## config.mk

```make
export PLATFORM = asap7
export DESIGN_NAME = game_tick_gen_flat
export DESIGN_NICKNAME = d
export VERILOG_FILES = /design/src/rtl/tron_pkg.sv /design/src/rtl/game_tick_gen_if.sv /design/src/rtl/tick_channel.sv /design/src/rtl/game_tick_gen.sv /design/src/flat_wrapper.sv
export SDC_FILE = /design/constraint.sdc
export NUM_CORES = 1
export LEC_CHECK = 0
export BUFFER_PORTS_ARGS = -buffer_cell BUFx2_ASAP7_75t_R
export CORE_MARGIN = 1.2
export CORE_UTILIZATION = 40
export CORNER = WC
export DETAILED_ROUTE_END_ITERATION = 10
export PLACE_DENSITY_LB_ADDON = 0.2
export SLEW_MARGIN = 20
export SYNTH_ARGS = -nofsm -noshare
export SYNTH_HDL_FRONTEND = slang
export SYNTH_HIERARCHICAL = 1
export SYNTH_MINIMUM_KEEP_SIZE = 0
export SYNTH_SLANG_ARGS = --single-unit
```

## constraint.sdc

```tcl
# times in ps, capacitances in fF
create_clock -name CLOCK_50 -period 1125 [get_ports CLOCK_50]
set_input_delay 225 -clock CLOCK_50 [delete_from_list [all_inputs] [get_ports CLOCK_50]]
set_output_delay 225 -clock CLOCK_50 [all_outputs]
set_load 1 [all_outputs]
```

## src/rtl/tron_pkg.sv

```systemverilog
// Shared Tron timing constants and the per-channel tick action type.
package tron_pkg;

    localparam int unsigned CLK_HZ      = 50_000_000;
    localparam int unsigned DIV_4HZ     = CLK_HZ / 4;
    localparam int unsigned DIV_8HZ     = CLK_HZ / 8;
    localparam int unsigned MIN_DIV_DEF = 1_250_000;
    localparam int unsigned STEP_DEF    = 250_000;

    // What a channel does at the next edge, in priority order.
    typedef enum logic [2:0] {
        ACT_LOAD,
        ACT_REARM,
        ACT_HOLD,
        ACT_TICK,
        ACT_COUNT
    } ch_act_e;

    function automatic int unsigned sel_width(input int unsigned n);
        return (n > 1) ? $clog2(n) : 1;
    endfunction

endpackage

```

## src/rtl/game_tick_gen_if.sv

```systemverilog
// Control/status bundle between the game logic and the tick generator.
interface game_tick_gen_if
    import tron_pkg::*;
#(
    parameter int unsigned NUM_CH = 2,
    parameter int unsigned CNT_W  = 28
);
    localparam int unsigned SEL_W = sel_width(NUM_CH);

    logic [NUM_CH-1:0]       enable;
    logic                    pause;
    logic [NUM_CH-1:0]       accel_en;
    logic                    load;
    logic [SEL_W-1:0]        ch_sel;
    logic [CNT_W-1:0]        div_in;
    logic [NUM_CH-1:0]       tick;
    logic [NUM_CH*CNT_W-1:0] period;

    modport master (
        output enable, pause, accel_en, load, ch_sel, div_in,
        input  tick, period
    );

    modport slave (
        input  enable, pause, accel_en, load, ch_sel, div_in,
        output tick, period
    );

endinterface

```

## src/rtl/tick_channel.sv

```systemverilog
// One programmable tick channel: period register, down-counter and
// load / disable / pause / terminal-count priority.
module tick_channel
    import tron_pkg::*;
#(
    parameter int unsigned CNT_W       = 28,
    parameter int unsigned DEFAULT_DIV = DIV_4HZ,
    parameter int unsigned MIN_DIV     = MIN_DIV_DEF,
    parameter int unsigned STEP        = STEP_DEF
) (
    input  logic             clk,
    input  logic             resetn,
    input  logic             load,
    input  logic [CNT_W-1:0] div_in,
    input  logic             enable,
    input  logic             pause,
    input  logic             accel_en,
    output logic             tick,
    output logic [CNT_W-1:0] per
);

    localparam logic [CNT_W-1:0] MIN_V  = CNT_W'(MIN_DIV);
    localparam logic [CNT_W-1:0] DEF_V  = CNT_W'(DEFAULT_DIV);
    localparam logic [CNT_W-1:0] ONE_V  = CNT_W'(1);
    localparam logic [CNT_W:0]   STEP_V = (CNT_W+1)'(STEP);

    logic [CNT_W-1:0] cnt;
    logic [CNT_W-1:0] per_nx;
    logic [CNT_W-1:0] cnt_nx;
    logic             tick_nx;
    logic [CNT_W-1:0] load_v;
    logic [CNT_W-1:0] accel_v;
    logic [CNT_W:0]   diff;
    ch_act_e          act;

    always_comb begin
        load_v = (div_in < MIN_V) ? MIN_V : div_in;

        // Extra bit catches underflow so a short period saturates at MIN_DIV.
        diff    = {1'b0, per} - STEP_V;
        accel_v = (diff[CNT_W] || (diff[CNT_W-1:0] < MIN_V)) ? MIN_V : diff[CNT_W-1:0];

        if (load)
            act = ACT_LOAD;
        else if (!enable)
            act = ACT_REARM;
        else if (pause)
            act = ACT_HOLD;
        else if (cnt == '0)
            act = ACT_TICK;
        else
            act = ACT_COUNT;
    end

    always_comb begin
        per_nx  = per;
        cnt_nx  = cnt;
        tick_nx = 1'b0;
        unique case (act)
            ACT_LOAD: begin
                per_nx = load_v;
                cnt_nx = load_v - ONE_V;
            end
            ACT_REARM: begin
                cnt_nx = per - ONE_V;
            end
            ACT_HOLD: begin
            end
            ACT_TICK: begin
                tick_nx = 1'b1;
                per_nx  = accel_en ? accel_v : per;
                cnt_nx  = per_nx - ONE_V;
            end
            ACT_COUNT: begin
                cnt_nx = cnt - ONE_V;
            end
            default: begin
            end
        endcase
    end

    always_ff @(posedge clk) begin
        if (!resetn) begin
            per  <= DEF_V;
            cnt  <= DEF_V - ONE_V;
            tick <= 1'b0;
        end else begin
            per  <= per_nx;
            cnt  <= cnt_nx;
            tick <= tick_nx;
        end
    end

endmodule

```

## src/rtl/game_tick_gen.sv

```systemverilog
// Multi-channel programmable tick generator: NUM_CH tick_channel instances
// sharing pause and a single load port addressed by ch_sel.
module game_tick_gen
    import tron_pkg::*;
#(
    parameter int unsigned NUM_CH      = 2,
    parameter int unsigned CNT_W       = 28,
    parameter int unsigned DEFAULT_DIV = DIV_4HZ,
    parameter int unsigned MIN_DIV     = MIN_DIV_DEF,
    parameter int unsigned STEP        = STEP_DEF
) (
    input  logic            CLOCK_50,
    input  logic            resetn,
    game_tick_gen_if.slave  bus
);

    logic [NUM_CH-1:0]       ld;
    logic [NUM_CH-1:0]       tick_v;
    logic [NUM_CH*CNT_W-1:0] per_v;

    for (genvar i = 0; i < NUM_CH; i++) begin : g_ch
        // Out-of-range ch_sel values match no channel and are dropped.
        assign ld[i] = bus.load && (32'(bus.ch_sel) == 32'(i));

        tick_channel #(
            .CNT_W       (CNT_W),
            .DEFAULT_DIV (DEFAULT_DIV),
            .MIN_DIV     (MIN_DIV),
            .STEP        (STEP)
        ) u_ch (
            .clk      (CLOCK_50),
            .resetn   (resetn),
            .load     (ld[i]),
            .div_in   (bus.div_in),
            .enable   (bus.enable[i]),
            .pause    (bus.pause),
            .accel_en (bus.accel_en[i]),
            .tick     (tick_v[i]),
            .per      (per_v[i*CNT_W +: CNT_W])
        );
    end

    assign bus.tick   = tick_v;
    assign bus.period = per_v;

endmodule
```

## src/flat_wrapper.sv

```systemverilog
// flat-port wrapper written by rule: the top's interface ports become plain ports
module game_tick_gen_flat import tron_pkg::*;
#(
    parameter int unsigned NUM_CH      = 2,
    parameter int unsigned CNT_W       = 28,
    parameter int unsigned DEFAULT_DIV = DIV_4HZ,
    parameter int unsigned MIN_DIV     = MIN_DIV_DEF,
    parameter int unsigned STEP        = STEP_DEF
)
  (CLOCK_50, resetn, bus_enable, bus_pause, bus_accel_en, bus_load, bus_ch_sel, bus_div_in, bus_tick, bus_period);
  game_tick_gen_if #(.NUM_CH(NUM_CH), .CNT_W(CNT_W)) bus_i ();
  input  logic CLOCK_50;
  input  logic resetn;
  input wire logic [$bits(bus_i.enable)-1:0] bus_enable;
  input wire logic [$bits(bus_i.pause)-1:0] bus_pause;
  input wire logic [$bits(bus_i.accel_en)-1:0] bus_accel_en;
  input wire logic [$bits(bus_i.load)-1:0] bus_load;
  input wire logic [$bits(bus_i.ch_sel)-1:0] bus_ch_sel;
  input wire logic [$bits(bus_i.div_in)-1:0] bus_div_in;
  output wire logic [$bits(bus_i.tick)-1:0] bus_tick;
  output wire logic [$bits(bus_i.period)-1:0] bus_period;
  assign bus_i.enable = bus_enable;
  assign bus_i.pause = bus_pause;
  assign bus_i.accel_en = bus_accel_en;
  assign bus_i.load = bus_load;
  assign bus_i.ch_sel = bus_ch_sel;
  assign bus_i.div_in = bus_div_in;
  assign bus_tick = bus_i.tick;
  assign bus_period = bus_i.period;
  game_tick_gen #(.NUM_CH(NUM_CH), .CNT_W(CNT_W), .DEFAULT_DIV(DEFAULT_DIV), .MIN_DIV(MIN_DIV), .STEP(STEP)) u_core (.CLOCK_50(CLOCK_50), .resetn(resetn), .bus(bus_i));
endmodule
```

-- Yosys cells after proc, flatten, opt, wreduce, memory -nomap -nowiden
Index checks and enable logic that the tools add are counted.
- bitwise logic cells: 1
- reduce and logical (&&, ||, !) cells: 12
- equal/unequal tests: 6
- $lt $le $gt $ge: 3
- muxes and demuxes: 19
- add/sub/neg operators: 9
- operators by type and width (operator ; count):
    $pmux 28 s4 ; 2
    $sub 28x1->28 const B ; 7
    $mux 28 ; 5
    $pmux 28 s2 ; 2
    $lt 28x21->1 const B ; 3
    $sub 28x18->29 const B ; 2
    $logic_not 28->1 ; 2
    $mux 3 ; 8
    $reduce_bool 4->1 ; 2
    $eq 3x1->1 const B ; 2
    $eq 3x2->1 const B ; 2
    $eq 3x3->1 const B ; 2
    $logic_not 3->1 ; 2
    $reduce_bool 2->1 ; 2
    $logic_and 1x1->1 ; 2
    $logic_or 1x1->1 ; 2
    $mux 1 ; 2
    $not 1->1 ; 1
- output and inout bits: 58
- bits in registers: 114
- word-level logic and storage cells: 56

-- Longest topological paths before layout
Gate-level depths: netlist of the first run.
- word-level depth: 7
- gate-level depth with buffers: 16
- depth with buffers taken out: 12

-- By module
The synthesis of the first run kept the hierarchy.
- by module, submodules not included (module ; cells each ; instances ; area each (um^2)):
    tick_channel (u_core.g_ch[0].u_ch) ; 735 ; 1 ; 84.331
    tick_channel (u_core.g_ch[1].u_ch) ; 717 ; 1 ; 84.112
    game_tick_gen ; 3 ; 1 ; 0.292

-- Least setup slack after synthesis of the first run
Ideal clock, no wire load.
- path kind: in2reg
- start: input bus_load
- end: register u_core.g_ch[1].u_ch.cnt[25]
- path slack: 186.5 ps
- setup time: 7.9 ps
- data arrival time: 930.5 ps
- stages: 16
- data required time: 1117.1 ps
- cells stage by stage: AND2x2 > BUFx2 > INVx1 > AND3x1 > AND4x1 > BUFx2 > AND2x2 > AO32x1 > OA21x2 > OR4x1 > OR3x1 > OR3x1 > BUFx6f > OR5x1 > OA211x2 > BUFx6f
- longest elaborated chain between the ends: 4
- RTL lines (what ; RTL line ; source):
    start: declaration ; flat_wrapper.sv:17 ; input wire logic [$bits(bus_i.load)-1:0] bus_load;
    $logic_and 1x1->1 (*) ; game_tick_gen.sv:23 ; assign ld[i] = bus.load && (32'(bus.ch_sel) == 32'(i));
    $mux 3 (*) ; tick_channel.sv:43 ; if (load)
    $eq 3x3->1, or another cell as far along ; tick_channel.sv:59 ; unique case (act)
    $pmux 28 s4 or $reduce_bool 4->1 (tied branches) ; -- ;
    end signal: assignment ; tick_channel.sv:85 ; cnt <= DEF_V - ONE_V;
    end signal: assignment ; tick_channel.sv:89 ; cnt <= cnt_nx;
    end: declaration ; tick_channel.sv:27 ; logic [CNT_W-1:0] cnt;
Every way passes the cells marked *; elsewhere a longest branch is shown, timed or not.
A chain may end at the register's enable or synchronous reset.

-- Final worst setup path of the first run
- start: register u_core.g_ch[1].u_ch.per[13]
- end: register u_core.g_ch[1].u_ch.cnt[25]
- longest elaborated chain between the ends: 7
- RTL lines (what ; RTL line ; source):
    start: declaration ; tick_channel.sv:19 ; output logic [CNT_W-1:0] per
    start signal: assignment ; tick_channel.sv:88 ; per <= per_nx;
    $sub 28x18->29 ; tick_channel.sv:40 ; diff = {1'b0, per} - STEP_V;
    $lt 28x21->1 ; tick_channel.sv:41 ; accel_v = (diff[CNT_W] || (diff[CNT_W-1:0] < MIN_V)) ? MIN_V : diff[CNT_W-1:0];
    $logic_or 1x1->1 ; tick_channel.sv:41 ;
    $mux 28 ; tick_channel.sv:41 ;
    $mux 28 ; tick_channel.sv:71 ; per_nx = accel_en ? accel_v : per;
    $sub 28x1->28 ; tick_channel.sv:72 ; cnt_nx = per_nx - ONE_V;
    $pmux 28 s4 (*) ; tick_channel.sv:59 ;
Marks and branches as above.

==> flow_summary.json, run 1 <==
{
  "netlist.area_leader.share": 0.1970,
  "syn_to_final_growth_pct": 5.254,
  "drv_slew": 0,
  "ctsResizeCount": 0,
  "synth_seq_cells": 114,
  "clock_latency_ps": 129,
  "grt_first_pass_wirelength_mm": 7.999,
  "worst_slew_pin_slew_ps": 242.8,
  "dr.pass1.iters": 5,
  "yosysMostFrequentCell": "AO21x1",
  "cts_setup_buffers": 0,
  "drt_iter0_markers": 392,
  "drt_wl_total_mm": 5.605,
  "setup_tns_ps": 0,
  "grt_util_all_layers": 0.1240,
  "synthArstFlopShare": 0,
  "arrival_ps": 1090,
  "worstPathRequired_ps": 1243,
  "start_util": 0.4071,
  "clk_pin_slew_ps": 23,
  "critPathMaxFanout": 11,
  "synth_area_um2": 168.7,
  "hold_viol_final": 0,
  "routedWlPerCell_um": 3.416,
  "cp-start-kind": "flop",
  "drive_gt1_frac": 0.3561,
  "pre_cts_ws_ps": 113.0,
  "io_pins": 95,
  "placementRows": 75,
  "holdPathStages": 1,
  "wl_m3_mm": 2.479,
  "hp-class": "reg -> reg",
  "ir_drop_uv": 827.0,
  "top_layer": "M6",
  "yosys.area.top_type": "DFFHQNx1",
  "status": "finished clean",
  "yosys_warnings": 35,
  "m2Wirelength_mm": 2.313,
  "layout_setup_ws_ps": 153.8,
  "reg2reg_from": "u_core/g_ch[1].u_ch/per[13]",
  "ant_nets": 0,
  "vias_per_cell": 9.161,
  "syn-num-nets": 1492,
  "relSlewSlack": 0.2413,
  "synth_ff_type": "DFFHQNx1",
  "cp-startpoint": "u_core/g_ch[1].u_ch/per[13]",
  "rsz0062_at_grt": "no",
  "io_buffers": 94,
  "cts_sinks": 114,
  "syn_inst": 1455,
  "setup.worst_path.end_class": "flop",
  "crit_type": "reg -> reg",
  "numCtsBuffers": 17,
  "tritoncts": "done",
  "period_share": 0.8633,
  "post-route-drc-count": 0,
  "reg2regPathDepth": 11,
  "post-dp-hpwl_mm": 4.272,
  "antenna_cells": 0,
  "grt_remaining_overflow": 0,
  "clock.fmax_ghz": 1.030,
  "netlist_top_cells_count": "AO21x1, INVx1, DFFHQNx1",
  "hp-start": "u_core/g_ch[0].u_ch/cnt[7]",
  "nets": 1515,
  "yosysSeqAreaShare": 0.1970,
  "dieWidth_um": 22.94,
  "coreArea_um2": 414.4,
  "h-tree-depth": 4,
  "cts.path.max_buffers": 2,
  "grt_pass1_vias": 12660,
  "dr_wl_m4_um": 726,
  "fin_skew_ps": 7.845,
  "synth.top_cells.by_area": "DFFHQNx1, AO21x1, OA21x2",
  "root_buffer": "BUFx4",
  "leakagePower_uw": 2.021,
  "fin_crit_ps": 971.2,
  "grt_max_degree": 35,
  "vias": 15030,
  "maxCapViolCount": 0,
  "gp_congestion": 0.6352,
  "dieHeight_um": 22.94,
  "hold_buffers": 0,
  "yosysUniqueCellTypes": 45,
  "die_area_um2": 526.2,
  "powerDensity_nw_per_um2": 1892,
  "setup_viol": 0,
  "syn_avg_cell_area_um2": 0.1160
}
==> placed cells by master (no fill, tap or decap), drive strengths merged, types with 7 or more instances in the layout <==
cell type,synthesis,final
AOI21,42,42
OR5,11,11
DFFHQN,114,114
OA222,7,7
OA21,99,99
AND5,16,16
AO221,28,28
AO211,11,11
INV,123,129
AND4,43,43
OR2,29,29
OAI21,56,56
AO22,8,8
BUF,123,153
AND3,65,65
AND2,87,87
XNOR2,58,58
NAND2,110,110
AO21,141,141
OAI22,14,14
NAND3,12,12
OR4,23,23
NOR2,41,41
OA22,10,10
OA211,47,47
AO32,32,32
OR3,56,56
AOI211,14,14
==> metrics by stage <==
stage                     power, uW  hold WS [ps]  area (um^2)  std cells    util
after global placement        223.4         106.2        172.3       1609  0.4158
final                         335.9         105.5        177.6       1641  0.4285
after detailed placement      223.5         105.3        172.3       1609  0.4158
after CTS                     334.7         106.9        177.6       1641  0.4285
after floorplan               205.9         87.86        168.7       1455       -
after global routing          344.2         114.1        177.6       1641  0.4285
==> cells by family after synthesis <==
logic type,count (synthesis),synth area share
flops,114,0.1970
buf+inv,246,0.09211
xor+xnor,61,0.05815
simple gates,498,0.2783
compound gates,536,0.3744
==> power breakdown <==
part / switching [uW] / leakage [uW] / internal [uW]
Sequential: 11.4 / 0.345 / 104
Clock: 43.7 / 0.103 / 69.4
Combinational: 56.1 / 1.57 / 48.9
==> flip-flops by register name, indices dropped and copies added (netlist names) <==
| name | flops |
|---|---|
| u_core/g_ch.u_ch/tick | 2 |
| u_core/g_ch.u_ch/per | 56 |
| u_core/g_ch.u_ch/cnt | 56 |
==> per-layer routing <==
layer  track usage  vias up
M1               -     5350
M7               0        -
M3          0.2249     1290
M4         0.03877       90
M6               0        0
M2          0.3215     8299
M5         0.02041        4
==> final cells by class <==
class / instances / area (um^2)
Clock buffer: 26 / 4.826
Fill cell: 2223 / 236.8
Tap cell: 150 / 4.374
Clock inverter: 6 / 0.4374
Multi-Input combinational cell: 1095 / 120.0
Sequential cell: 114 / 33.24
Timing Repair Buffer: 127 / 9.331
Inverter: 123 / 5.438
==> worst max-delay path, stage by stage (launching register included) <==
cell and delay, ps:
DFFHQNx1 135, AND5x2 85, AO21x2 52, OR3x1 47
AO32x1 66, AO21x1 87, AO21x1 80, AO21x1 74
OR4x1 100, OR3x1 89, OR5x1 79, OA211x2 55
==> worst paths after layout <==
kind	slack, ps	to
hold reg to reg	106	u_core/g_ch[0].u_ch/cnt[7]
setup reg to reg	154	u_core/g_ch[1].u_ch/cnt[25]
setup / recovery	154	u_core/g_ch[1].u_ch/cnt[25]
hold / removal	106	u_core/g_ch[0].u_ch/cnt[7]
Power figures use the tool's default switching activity.
==> inputs of run 2 (changes only) <==
- REMOVE_ABC_BUFFERS: unset -> 1
==> flow_summary.json, run 2 (same netlist as run 1, synthesis figures left out) <==
{
  "reg2reg_from": "u_core/g_ch[0].u_ch/per[4]",
  "r2r_setup_slack_ps": 120,
  "die_area_um2": 526.2,
  "arrival_ps": 1114,
  "max_stage_delay_ps": 122,
  "numCtsBuffers": 17,
  "m2Wirelength_mm": 2.273,
  "io_buffers": 94,
  "layout_setup_ws_ps": 119.6,
  "tritoncts": "done",
  "ir_drop_uv": 658.0,
  "grt_util_all_layers": 0.1242,
  "reg.largest.list": "u_core/g_ch.u_ch/cnt: 56 flops, u_core/g_ch.u_ch/per: 56 flops, u_core/g_ch.u_ch/tick: 2 flops",
  "final_common_cell": "AO21x1",
  "cts_sinks": 114,
  "routedWlPerCell_um": 3.425,
  "path_buf_inv": 0,
  "p_int_uw": 244.4,
  "dieWidth_um": 22.94,
  "crit_type": "reg -> reg",
  "ant_nets": 0,
  "maxCapViolCount": 0,
  "placementRows": 75,
  "setup_tns_ps": 0,
  "drt_wl_total_mm": 5.603,
  "crit_family": "compound AO/OA/AOI/OAI gates",
  "pre_cts_ws_ps": 110.3,
  "clock_latency_ps": 130,
  "grt_max_degree": 31,
  "dr_wl_m4_um": 734,
  "crit_chain": "AO31x2, AO31x2, OA211x2, XNOR2x1, AO21x1, AO221x1, AND4x1, AND5x2, AND3x1, AND5x1, OA211x2",
  "pwr-share-comb": 0.298,
  "p_sw_uw": 110.9,
  "clock.fmax_ghz": 0.9947,
  "drive_gt1_frac": 0.3540,
  "setup.worst_path.end_class": "flop",
  "hp-class": "reg -> reg",
  "status": "finished clean",
  "drv_slew": 0,
  "p_clk_frac": 0.378,
  "dieHeight_um": 22.94,
  "layout_common_cells": "AO21x1, INVx1, BUFx2",
  "worst_slew_pin_slew_ps": 255.0,
  "slowest_stage": "DFFHQNx1",
  "drt_iter0_markers": 435,
  "io_pins": 95,
  "start_util": 0.4071,
  "hold_viol_final": 0,
  "setup_viol": 0,
  "h-tree-depth": 4,
  "holdPathEnd": "u_core/g_ch[0].u_ch/cnt[7]",
  "syn_to_final_growth_pct": 5.790,
  "ctsResizeCount": 0,
  "power_frac_seq": 0.325,
  "leakagePower_uw": 2.049,
  "period_share": 0.8937,
  "antenna_cells": 0,
  "holdPathStages": 1,
  "critPathMaxFanout": 11,
  "nets": 1510,
  "post-dp-hpwl_mm": 4.233,
  "powerDensity_nw_per_um2": 2002,
  "cts_setup_buffers": 0,
  "gp_congestion": 0.6313,
  "rsz0062_at_grt": "no",
  "top_layer": "M6",
  "relSlewSlack": 0.2031,
  "rr_endpoint": "u_core/g_ch[0].u_ch/cnt[22]",
  "swShare": 0.3104,
  "post-route-drc-count": 0,
  "worstPathRequired_ps": 1233,
  "postLayoutCellArea_um2": 178.5,
  "cts.path.max_buffers": 2,
  "vias": 15210,
  "clk_pin_slew_ps": 22,
  "fin_skew_ps": 8.144,
  "grt_remaining_overflow": 0,
  "root_buffer": "BUFx4",
  "hp-start": "u_core/g_ch[0].u_ch/cnt[7]",
  "vias_per_cell": 9.300,
  "grt_first_pass_wirelength_mm": 8.031,
  "cp-start-kind": "flop",
  "reg2regPathDepth": 11,
  "hold_buffers": 0,
  "dpl_cell_area_um2": 172.1,
  "grt_pass1_vias": 12760,
  "coreArea_um2": 414.4,
  "fin_crit_ps": 1005,
  "wl_m3_mm": 2.473,
  "dr.pass1.iters": 4
}
## run 2: changes by cell type in the layout (fill, tap and decap cells not counted)
| cell | change |
|---|---|
| BUFx10 | +5 |
| BUFx2 | -4 |
| BUFx24 | +2 |
| BUFx4f | -6 |
| BUFx6f | +2 |
| INVx3 | -4 |
## run 2: area by class of cell
type	instances	area, um^2
Fill cell	2190	235.9
Multi-Input combinational cell	1095	120.0
Sequential cell	114	33.24
Timing Repair Buffer	122	9.113
Clock buffer	30	6.240
Inverter	123	5.438
Tap cell	150	4.374
Clock inverter	2	0.1458
## run 2: power groups by stage
stage	Clock, uW	Combinational (uW)	Sequential, uW
floorplan	0	82.5	115
global route	140	110	116
finish	135	106	116
CTS	136	105	116
global placement	0	104	119
detailed placement	0	105	119
## run 2: worst max path at each step
stage	start	endpoint	slack, ps	depth (start not counted)
after floorplan	bus_load	u_core/g_ch[1].u_ch/cnt[16]	8	12
after global placement	bus_div_in[13]	u_core/g_ch[0].u_ch/cnt[22]	124	12
after detailed placement	bus_div_in[13]	u_core/g_ch[0].u_ch/cnt[22]	110	12
after CTS	u_core/g_ch[0].u_ch/per[4]	u_core/g_ch[0].u_ch/cnt[22]	145	11
after global routing	u_core/g_ch[0].u_ch/per[4]	u_core/g_ch[0].u_ch/cnt[22]	109	11
final	u_core/g_ch[0].u_ch/per[4]	u_core/g_ch[0].u_ch/cnt[22]	120	11
## run 2: metal layers
layer  track usage  up-vias
M4         0.04445       96
M2          0.3128     8454
M6               0        0
M1               -     5339
M7               0        -
M3          0.2247     1323
M5         0.02584        2
## run 2: metrics by stage
step	instances	hold WS (ps)	utilization	power [uW]
global placement	1604	102.3	0.4153	223.1
CTS	1636	105.1	0.4307	356.8
detailed placement	1604	103.9	0.4153	223.4
floorplan	1332	87.86	-	197.9
finish	1636	109.6	0.4307	357.3
global route	1636	108.4	0.4307	366.5
==> inputs of run 3 (changes only) <==
- CORE_ASPECT_RATIO: unset -> 0.9
==> flow_summary.json, run 3 (same netlist as run 1, synthesis figures left out) <==
{
  "status": "finished clean",
  "io_pins": 95,
  "syn_to_final_growth_pct": 6.101,
  "h-tree-depth": 4,
  "hold_viol_final": 0,
  "p_sw_uw": 120.0,
  "clk_pin_slew_ps": 20,
  "clock_latency_ps": 116,
  "whs_ps": 106.1,
  "power_uw": 374.2,
  "path_buf_inv": 0,
  "pre_cts_ws_ps": 104.3,
  "holdPathStages": 2,
  "start_util": 0.4075,
  "dieWidth_um": 24.05,
  "fin_skew_ps": 9.214,
  "tritoncts": "done",
  "crit_chain": "AO31x2, AO31x2, OA211x2, XNOR2x1, AO21x1, AO21x1, OA21x2, AND5x2, AND3x1, AND5x1, OA211x2",
  "clock.fmax_ghz": 0.9955,
  "leakagePower_uw": 2.067,
  "arrival_ps": 1096,
  "hp-class": "reg -> reg",
  "holdPathEnd": "u_core/g_ch[1].u_ch/cnt[2]",
  "setup.worst_path.end_class": "flop",
  "gp_congestion": 0.6337,
  "powerDensity_nw_per_um2": 2090,
  "slowest_stage": "DFFHQNx1",
  "die_area_um2": 526.3,
  "max_stage_delay_ps": 126,
  "placementRows": 71,
  "io_buffers": 94,
  "drt_iter0_markers": 372,
  "reg.largest.list": "u_core/g_ch.u_ch/cnt: 56 flops, u_core/g_ch.u_ch/per: 56 flops, u_core/g_ch.u_ch/tick: 2 flops",
  "setup_viol": 0,
  "antenna_cells": 0,
  "relSlewSlack": 0.2916,
  "reg2regPathDepth": 11,
  "setup_tns_ps": 0,
  "coreArea_um2": 414.1,
  "grt_first_pass_wirelength_mm": 7.831,
  "rsz0062_at_grt": "no",
  "maxCapViolCount": 0,
  "post-dp-hpwl_mm": 4.163,
  "worstPathRequired_ps": 1216,
  "drv_slew": 0,
  "grt_pass1_vias": 12500,
  "cts.path.max_buffers": 2,
  "layout_common_cells": "AO21x1, INVx1, BUFx2",
  "drt_wl_total_mm": 5.511,
  "reg2reg_from": "u_core/g_ch[0].u_ch/per[5]",
  "worst_slew_pin_slew_ps": 226.7,
  "r2r_setup_slack_ps": 121,
  "dr.pass1.iters": 4,
  "dp.cells": 1597,
  "vias": 15180,
  "power_frac_seq": 0.310,
  "period_share": 0.8929,
  "ant_nets": 0,
  "ir_drop_uv": 967.5,
  "rr_endpoint": "u_core/g_ch[0].u_ch/cnt[22]",
  "swShare": 0.3208,
  "root_buffer": "BUFx8",
  "crit_cells": 11,
  "final_common_cell": "AO21x1",
  "fin_crit_ps": 1004,
  "ctsResizeCount": 0,
  "grt_util_all_layers": 0.1203,
  "drive_gt1_frac": 0.3540,
  "numCtsBuffers": 17,
  "cts_sinks": 114,
  "grt_remaining_overflow": 0,
  "hp-start": "u_core/g_ch[1].u_ch/cnt[2]",
  "grt_max_degree": 30,
  "nFillCells": 2115,
  "layout_setup_ws_ps": 120.5,
  "nets": 1511,
  "pwr-share-comb": 0.284,
  "crit_family": "compound AO/OA/AOI/OAI gates",
  "hold_buffers": 0,
  "vias_per_cell": 9.324,
  "post-route-drc-count": 0,
  "crit_type": "reg -> reg",
  "cts_setup_buffers": 0,
  "cp-start-kind": "flop",
  "p_clk_frac": 0.405,
  "dieHeight_um": 21.88,
  "p_int_uw": 252.1,
  "fin_cells": 1628,
  "critPathMaxFanout": 11,
  "routedWlPerCell_um": 3.385,
  "cp-startpoint": "u_core/g_ch[0].u_ch/per[5]"
}
==> run 3: layer usage <==
metal / GRT usage / wire (um) / part of all wire / up-vias
M7: 0 / 0 / 0 / -
M6: 0 / 0 / 0 / 0
M5: 0.02064 / 96 / 0.017 / 0
M4: 0.04344 / 757 / 0.14 / 115
M3: 0.2108 / 2362 / 0.43 / 1311
M2: 0.3144 / 2294 / 0.42 / 8415
M1: - / - / - / 5339
==> run 3: tightest hold or removal path: stages, from the launching register on <==
cell and delay, ps:
DFFHQNx1 83, AO21x1 32, NAND2x1 11
==> run 3: metrics by stage <==
step | util | area, um^2
after floorplan | - | 158.6
after global placement | 0.4150 | 171.8
after detailed placement | 0.4150 | 171.8
after CTS | 0.4324 | 179.0
after global routing | 0.4324 | 179.0
final | 0.4324 | 179.0
==> run 3: worst max-delay path by stage <==
stage | slack, ps | endpoint
floorplan | 8 | u_core/g_ch[1].u_ch/cnt[16]
global placement | 115 | u_core/g_ch[0].u_ch/cnt[22]
detailed placement | 104 | u_core/g_ch[0].u_ch/cnt[22]
CTS | 140 | u_core/g_ch[0].u_ch/cnt[22]
global route | 104 | u_core/g_ch[0].u_ch/cnt[22]
finish | 121 | u_core/g_ch[0].u_ch/cnt[22]
==> run 3: layout make-up <==
type / instances / area, um^2 / share of cell area
clock inverter: 10 / 0.8456 / 0.004724
clock buffer: 21 / 6.357 / 0.03551
sequential: 114 / 33.24 / 0.1857
timing repair buffer: 123 / 9.054 / 0.05057
multi-input combinational: 1095 / 120.0 / 0.6700
inverter: 123 / 5.438 / 0.03038
tap: 142 / 4.141 / 0.02313
==> run 3: power by group through the flow <==
stage | clock [uW] | combinational (uW) | sequential, uW
after global routing | 156 | 110 | 116
final | 152 | 106 | 116
after global placement | 0 | 104 | 118
after detailed placement | 0 | 105 | 118
after CTS | 152 | 105 | 116
after floorplan | 0 | 82.5 | 115
